$ cat config.mk
export PLATFORM = ihp-sg13g2
export DESIGN_NAME = alu_seq_unit
export DESIGN_NICKNAME = d
export VERILOG_FILES = /design/src/rtl/alu_seq_unit.sv
export SDC_FILE = /design/constraint.sdc
export NUM_CORES = 1
export LEC_CHECK = 0
export ABC_AREA = 1
export ABC_CLOCK_PERIOD_IN_PS = 2400
export BUFFER_PORTS_ARGS = -buffer_cell sg13g2_buf_2
export CAP_MARGIN = 15
export CORE_AREA = 20 20 192 195
export CTS_CLUSTER_SIZE = 7
export DETAILED_ROUTE_END_ITERATION = 12
export DIE_AREA = 0 0 212 215
export GPL_TIMING_DRIVEN = 0
export PLACE_DENSITY = 0.79
export SLEW_MARGIN = 30
export SYNTH_ARGS = -nofsm -noshare
export SYNTH_HDL_FRONTEND = slang
export SYNTH_SLANG_ARGS = --single-unit
export TNS_END_PERCENT = 30
$ cat constraint.sdc
create_clock -name clk -period 2.4 [get_ports clk]
set_clock_uncertainty 0.15 [all_clocks]
set_input_delay 0.24 -clock clk [delete_from_list [all_inputs] [get_ports clk]]
set_output_delay 0.24 -clock clk [all_outputs]
set_load 0.01 [all_outputs]
$ cat src/rtl/alu_seq_unit.sv
// Multi-cycle execute-stage ALU: logic/arith/compare/shift in one cycle, unsigned mul/divu iterate WIDTH cycles.
// Single-cycle ops complete 1 cycle after start; mul/divu complete WIDTH+1 cycles after start; start ignored while busy.
module alu_seq_unit #(
  parameter int WIDTH = 16
) (
  input  logic             clk,
  input  logic             reset,
  input  logic             start,
  input  logic [3:0]       op,
  input  logic [WIDTH-1:0] a,
  input  logic [WIDTH-1:0] b,
  output logic             busy,
  output logic             done,
  output logic [WIDTH-1:0] res,
  output logic [WIDTH-1:0] res_hi,
  output logic             zero,
  output logic             div_by_zero
);

  localparam int SW = $clog2(WIDTH);
  localparam int CW = $clog2(WIDTH + 1);

  localparam logic [3:0] OP_ADD  = 4'b0000;
  localparam logic [3:0] OP_SUB  = 4'b0001;
  localparam logic [3:0] OP_AND  = 4'b0010;
  localparam logic [3:0] OP_OR   = 4'b0011;
  localparam logic [3:0] OP_SLTU = 4'b0100;
  localparam logic [3:0] OP_MUL  = 4'b0101;
  localparam logic [3:0] OP_DIVU = 4'b0110;
  localparam logic [3:0] OP_XOR  = 4'b0111;
  localparam logic [3:0] OP_NOR  = 4'b1000;
  localparam logic [3:0] OP_SLT  = 4'b1001;
  localparam logic [3:0] OP_SLL  = 4'b1010;
  localparam logic [3:0] OP_SRL  = 4'b1011;
  localparam logic [3:0] OP_SRA  = 4'b1100;

  typedef enum logic {IDLE, RUN} state_t;

  state_t            state, state_nxt;
  logic [CW-1:0]     count;
  logic [WIDTH-1:0]  work_hi, work_lo, opnd_b;
  logic              is_div;
  logic [WIDTH-1:0]  alu_res, alu_hi;
  logic [WIDTH-1:0]  nxt_hi, nxt_lo;
  logic [SW-1:0]     shamt;
  logic              b_big;
  logic              iter_go;
  logic              last_iter;
  logic [WIDTH:0]    mul_sum;
  logic [WIDTH:0]    div_shift, div_diff;

  assign shamt     = b[SW-1:0];
  assign b_big     = (b >= WIDTH'(WIDTH));
  assign iter_go   = start && ((op == OP_MUL) || ((op == OP_DIVU) && (b != '0)));
  assign last_iter = (count == CW'(1));
  assign zero      = (res == '0);

  // Single-cycle result; divu only reaches here with b == 0.
  always_comb begin
    alu_res = a + b;
    alu_hi  = '0;
    case (op)
      OP_SUB:  alu_res = a - b;
      OP_AND:  alu_res = a & b;
      OP_OR:   alu_res = a | b;
      OP_XOR:  alu_res = a ^ b;
      OP_NOR:  alu_res = ~(a | b);
      OP_SLTU: alu_res = {{(WIDTH-1){1'b0}}, (a < b)};
      OP_SLT:  alu_res = {{(WIDTH-1){1'b0}}, ($signed(a) < $signed(b))};
      OP_SLL:  alu_res = b_big ? '0 : (a << shamt);
      OP_SRL:  alu_res = b_big ? '0 : (a >> shamt);
      OP_SRA:  alu_res = b_big ? {WIDTH{a[WIDTH-1]}} : WIDTH'($signed(a) >>> shamt);
      OP_DIVU: begin
        alu_res = '1;
        alu_hi  = a;
      end
      default: alu_res = a + b;
    endcase
  end

  // One iteration: shift-add multiply step or restoring divide step.
  always_comb begin
    mul_sum   = {1'b0, work_hi} + (work_lo[0] ? {1'b0, opnd_b} : '0);
    div_shift = {work_hi, work_lo[WIDTH-1]};
    div_diff  = div_shift - {1'b0, opnd_b};
    if (is_div) begin
      if (!div_diff[WIDTH]) begin
        nxt_hi = div_diff[WIDTH-1:0];
        nxt_lo = {work_lo[WIDTH-2:0], 1'b1};
      end else begin
        nxt_hi = div_shift[WIDTH-1:0];
        nxt_lo = {work_lo[WIDTH-2:0], 1'b0};
      end
    end else begin
      nxt_hi = mul_sum[WIDTH:1];
      nxt_lo = {mul_sum[0], work_lo[WIDTH-1:1]};
    end
  end

  always_ff @(posedge clk) begin
    if (reset) state <= IDLE;
    else       state <= state_nxt;
  end

  always_comb begin
    state_nxt = state;
    case (state)
      IDLE:    if (iter_go)   state_nxt = RUN;
      RUN:     if (last_iter) state_nxt = IDLE;
      default: state_nxt = IDLE;
    endcase
  end

  always_comb begin
    busy = (state == RUN);
  end

  always_ff @(posedge clk) begin
    if (reset) begin
      count       <= '0;
      work_hi     <= '0;
      work_lo     <= '0;
      opnd_b      <= '0;
      is_div      <= 1'b0;
      res         <= '0;
      res_hi      <= '0;
      div_by_zero <= 1'b0;
      done        <= 1'b0;
    end else begin
      done <= 1'b0;
      if (state == IDLE) begin
        if (iter_go) begin
          work_hi <= '0;
          work_lo <= a;
          opnd_b  <= b;
          is_div  <= (op == OP_DIVU);
          count   <= CW'(WIDTH);
        end else if (start) begin
          res         <= alu_res;
          res_hi      <= alu_hi;
          div_by_zero <= (op == OP_DIVU);
          done        <= 1'b1;
        end
      end else begin
        work_hi <= nxt_hi;
        work_lo <= nxt_lo;
        count   <= count - CW'(1);
        // Results are only published once the last iteration lands.
        if (last_iter) begin
          res         <= nxt_lo;
          res_hi      <= nxt_hi;
          div_by_zero <= 1'b0;
          done        <= 1'b1;
        end
      end
    end
  end

endmodule

==> reports/results.ini, run 1 <==
[setup_path]
crit_type=reg2reg
crit_slowest_cell=dfrbpq_2
reg2reg_to=res_hi[0]
ff2ff_setup_slack_ps=-330
critical_path_buf_inv_count=4
crit_path_frequent_cell=nand2_2
cp_max_fo=3
slowest_delay_ps=200
cp.depth=28
worstSetupStartpointType=register
crit_required_ps=2420
cp-end-kind=register
rr_startpoint=opnd_b[2]
cp_top_family=simple AND/OR/NAND/NOR gates
cp-endpoint=res_hi[0]
r2r_cells=28
arrival_ps=2740
cp-startpoint=opnd_b[2]

[timing]
rsz0062_at_grt=true
maxSlewHeadroom_pct=79.0
slew_viol_final=0
setup_viol=39
fmax_mhz=367
drv_fanout=1
finalWorstPathRequiredPeriod_ps=2730
fin_setup_tns_ps=-9910
hold_violations=0
worstMarginPinSlew_ps=527
final.period_utilization_pct=114
setup_slack_ps=-327
fin_hold_ws_ps=13.8

[global_route]
grt_max_degree=17
grt_pass1_wl_um=77400
use_metal4_pct=2.18
use_metal2_pct=39.3
grt_pass1_vias=11100
grt.total_usage_pct=15.0
use_metal3_pct=20.9
grt_overflow_total=0
antenna_found_initial=0
busiest_layer=Metal2

[route]
avgViaCountPerCell=6.66
first_pass_iters=5
antenna_left=0
drc=0
vias=12100
avgRoutedWirePerCell_um=28.5
totalWireLength_um=51700
first_iter_violations=1278

[synth]
avgSynthCellArea_um2=10.9
synth_cell_types=36
yosysSeqAreaShare_pct=26.2
synthTopCellsByCount=nand2_1, a21oi_1, inv_1
yosys_warnings=1
synth.area.top_cells=dfrbpq_1, a21oi_1, nand2_1, o21ai_1, nor2_1
synth-seq-cells=89
synth-main-ff-cell=dfrbpq_1
yosysTopAreaCell=dfrbpq_1
synthMostInstantiatedCell=nand2_1
synth_top_area_share_pct=26.2
syn-cell-area_mm2=0.0166
syn-instance-count=1530

[cells_and_area]
fillerInstances=1557
antenna_cells=0
drive_gt1_share_pct=11.9
seqCellArea_mm2=0.00437
finalNetCount=1846
area_growth_pct=19.1
multi_input_area_mm2=0.0104
final_util_pct=67.7

[pwr]
leakagePower_nw=690
power_mw=4.68
ir_drop_mv=6.29
p_per_area_mw_per_mm2=237

[clock_network]
clock_latency_ps=300
hold_buffers=0
path_clk_slew_ps=30
cts_htree_levels=4
cts.sinks=89
numCtsBuffers=17
clockBufferDepth=2
cts_tree=done
cts_root_buffer=buf_8

[place]
dp_hpwl_um=41100
gp_congestion=0.553
port_buffers=56
place_ws_ps=-797

[die]
taps=0
initial_core_util_pct=56.8
fp.dieH_um=215
rows=45
dieArea_mm2=0.0456
dieWidth_um=212
ios=75
fp.coreArea_mm2=0.0292

[status]
violations=fanout limit, setup timing
status=complete, but fails checks

[hold_path]
hold_path.class=in2reg
holdPathStages=3

[job]
cap_violations=0

-- per-stage QoR --
stage                     instances  cell area [µm²]
final                          1812            19800
after global placement         1674            17800
after detailed placement       1746            18300
after floorplan                1618            17300
after global routing           1812            19800
after CTS                      1810            19600
-- worst min-delay path: stages --
cell	delay, ps
buf_2	80
inv_2	50
a21oi_1	50
-- layout by cell type (no fill, tap or decap), types with 44 or more instances in the layout --
cell type / instances
a21oi_1: 206
nor2_1: 151
buf_1: 168
nand2_2: 44
nand3_1: 88
inv_1: 189
tiehi: 89
dfrbpq_1: 83
o21ai_1: 178
nor3_1: 50
nand2_1: 227
buf_2: 72
-- worst min-delay path by stage --
stage,start,to,slack (ps)
floorplan,work_lo[14],work_lo[14],130
global placement,work_lo[14],work_lo[14],140
detailed placement,work_lo[14],work_lo[14],150
CTS,b[15],opnd_b[15],10
global route,b[8],opnd_b[8],5
finish,b[7],opnd_b[7],10
-- timing repair --
item / in CTS / in global routing
setup buffers: 46 / 7
resized for setup: 59 / 37
setup endpoints to repair: 56 / 54
pin swaps: 22 / 27
hold endpoints to repair: 0 / 0
-- kinds of logic after synthesis --
group                     Yosys count  synth area share, %
DFF                                89                 26.2
AOI/OAI and AO/OA                 453                 25.7
buffers and inverters             291                 12.3
xor gates and xnor gates           24                 2.10
other                               1               0.0437
muxes                               2                0.218
and+or+nand+nor                   670                 33.3
-- area by class of cell --
cell class	instances	share of cell area, %
Clock inverter	7	0.193
Multi-Input combinational cell	1149	52.5
Inverter	196	5.73
Sequential cell	89	22.1
Timing Repair Buffer	172	7.78
Tie cell	89	3.26
Buffer	93	4.61
Clock buffer	17	3.79
-- report_power, final --
group | internal (mW) | switching, mW | total [mW]
combinational | 0.369 | 0.655 | 1.02
clock | 1.01 | 0.501 | 1.51
sequential | 2.11 | 0.0416 | 2.15
-- sequential cells by signal (all words and copies together) (netlist names), 5 cells and up --
name     flops
count        5
opnd_b      16
res         16
res_hi      16
work_hi     16
work_lo     16
-- per-layer routing --
| layer | routed length (µm) | vias up |
|---|---|---|
| Metal5 | 161 | - |
| Metal4 | 8150 | 25 |
| Metal2 | 22900 | 5419 |
| Metal1 | - | 5619 |
| Metal3 | 20500 | 1007 |
Note: power is estimated with default switching activity, not from simulation.
==> run 2: changes to the inputs <==
- CORE_AREA: 20 20 192 195 -> 20 20 226 167
- DIE_AREA: 0 0 212 215 -> 0 0 246 187
- RECOVER_POWER: not set -> 25
==> reports/results.ini, run 2 (synthesized netlist as in run 1, its figures left out) <==
[die]
ios=75  ; unchanged
dieWidth_um=246  ; +16%
fp.dieH_um=187  ; -13%
taps=0  ; unchanged
fp.coreArea_mm2=0.0295  ; +0.96%
dieArea_mm2=0.0460  ; +0.93%
rows=38  ; -16%
initial_core_util_pct=56.3  ; -0.54 points

[global_route]
grt_pass1_wl_um=93500  ; +21%
grt_pass1_vias=13000  ; +17%
grt.total_usage_pct=18.2  ; +3.3 points
use_metal2_pct=36.3  ; -3.1 points
use_metal3_pct=31.6  ; +11 points
use_metal4_pct=2.38  ; +0.20 points
grt_max_degree=17  ; unchanged
busiest_layer=Metal2
grt_overflow_total=0  ; unchanged
antenna_found_initial=0  ; unchanged

[setup_path]
cp_max_fo=4  ; +1
rr_startpoint=opnd_b[2]
worstSetupStartpointType=register
slowest_delay_ps=200  ; about the same
r2r_cells=29  ; +3.6%
cp-endpoint=res_hi[4]
crit_slowest_cell=dfrbpq_2
cp-startpoint=opnd_b[2]
ff2ff_setup_slack_ps=-730  ; -400 ps
crit_type=reg2reg
reg2reg_to=res_hi[4]
arrival_ps=3150  ; +410 ps
cp-end-kind=register
crit_path_frequent_cell=nand2_2
crit_required_ps=2420  ; about the same

[hold_path]
hold_path.class=in2reg

[route]
first_pass_iters=7  ; +2
first_iter_violations=1497  ; +17%
vias=13700  ; +14%
antenna_left=0  ; unchanged
drc=0  ; unchanged
totalWireLength_um=63800  ; +23%
avgRoutedWirePerCell_um=31.0  ; +8.5%
avgViaCountPerCell=6.66  ; about the same

[clock_network]
cts_htree_levels=4  ; unchanged
cts_tree=done
path_clk_slew_ps=30  ; about the same
cts.sinks=89  ; unchanged
clockBufferDepth=2  ; unchanged
clock_latency_ps=300  ; about the same
numCtsBuffers=17  ; unchanged
cts_root_buffer=buf_8

[timing]
setup_viol=49  ; +26%
fmax_mhz=320  ; -13%
final.period_utilization_pct=130  ; +17 points
drv_fanout=1  ; unchanged
rsz0062_at_grt=true
fin_setup_tns_ps=-23960  ; -14050 ps
setup_slack_ps=-725  ; -399 ps
hold_violations=0  ; unchanged
fin_hold_ws_ps=23.7  ; +9.89 ps
maxSlewHeadroom_pct=77.0  ; -1.9 points
worstMarginPinSlew_ps=576  ; +48.8 ps
finalWorstPathRequiredPeriod_ps=3130  ; +399 ps
slew_viol_final=0  ; unchanged

[status]
violations=fanout limit, setup timing
status=complete, but fails checks

[pwr]
p_switching_mw=1.36  ; +13%
p_sw_share_pct=27.1  ; +1.5 points
power_mw=5.01  ; +7.1%
p_int_mw=3.66  ; +5.0%
leakagePower_nw=617  ; -11%
clkPwrFrac_pct=30.1  ; -2.1 points
p_per_area_mw_per_mm2=229  ; -3.3%
ir_drop_mv=7.08  ; +13%
pwr-share-comb_pct=27.0  ; +5.1 points
pwr-share-seq_pct=42.9  ; -3.0 points

[cells_and_area]
finalNetCount=2094  ; +13%
final_common_cell=buf_1
layout_common_cells=buf_1, nand2_1, a21oi_1
final_util_pct=74.3  ; +6.6 points
antenna_cells=0  ; unchanged
final_area_mm2=0.0219  ; +11%
instances_no_fill=2060  ; +14%
area_growth_pct=32.0
drive_gt1_share_pct=11.0  ; -0.95 points

[place]
place_area_mm2=0.0183  ; unchanged
gp_congestion=0.615  ; +11%
place_ws_ps=-1160  ; -368 ps
dp_hpwl_um=44800  ; +9.0%
placedCellCount=1746  ; unchanged
port_buffers=56  ; unchanged

[job]
cap_violations=0  ; unchanged

## run 2: power groups by stage
stage | clock network (mW) | logic, mW | registers, mW
2_1_floorplan | 0 | 0.562 | 2.16
3_3_place_gp | 0 | 0.828 | 2.16
3_5_place_dp | 0 | 0.886 | 2.16
4_1_cts | 1.51 | 1.21 | 2.15
5_1_grt | 1.57 | 1.44 | 2.15
6_report | 1.51 | 1.35 | 2.15
## run 2: final cells by class
class | count | area, µm²
fillers | 1387 | 7590
flip-flops and latches | 89 | 4370
clock buffers | 17 | 749
tie cells | 89 | 646
inverters | 196 | 1140
multi-input cells | 1149 | 10500
repair buffers | 420 | 3540
clock inverters | 7 | 38.1
plain buffers | 93 | 951
## run 2: per-layer routing
metal	wire [µm]	share of wire, %
Metal2	22100	35
Metal3	30200	47
Metal4	7700	12
Metal5	3780	5.9
## run 2: critical path: cells and delay by family, from the launching register on
kind,cells,cell delay (ps)
AND/OR/NAND/NOR,20,1790
XOR/XNOR,1,110
flip-flops,1,200
AO/OA/AOI/OAI,2,240
buffers and inverters,6,490
## run 2: how the worst min path moves through the flow
stage | startpoint | end | slack, ps | depth (start not counted)
2_1_floorplan | work_lo[14] | work_lo[14] | 130 | 2
3_3_place_gp | count[4] | count[4] | 150 | 2
3_5_place_dp | count[4] | count[4] | 150 | 2
4_1_cts | a[2] | work_lo[2] | 6 | 3
5_1_grt | b[15] | opnd_b[15] | 10 | 3
6_report | a[2] | work_lo[2] | 20 | 3
## run 2: what timing repair did
action                                 4_1_cts  5_1_grt
setup buffers                              320       33
pin swaps                                   49       51
endpoints found under the hold margin        1        0
resized for setup                           91       49
setup endpoints to repair                   61       52
hold buffers                                 1        0
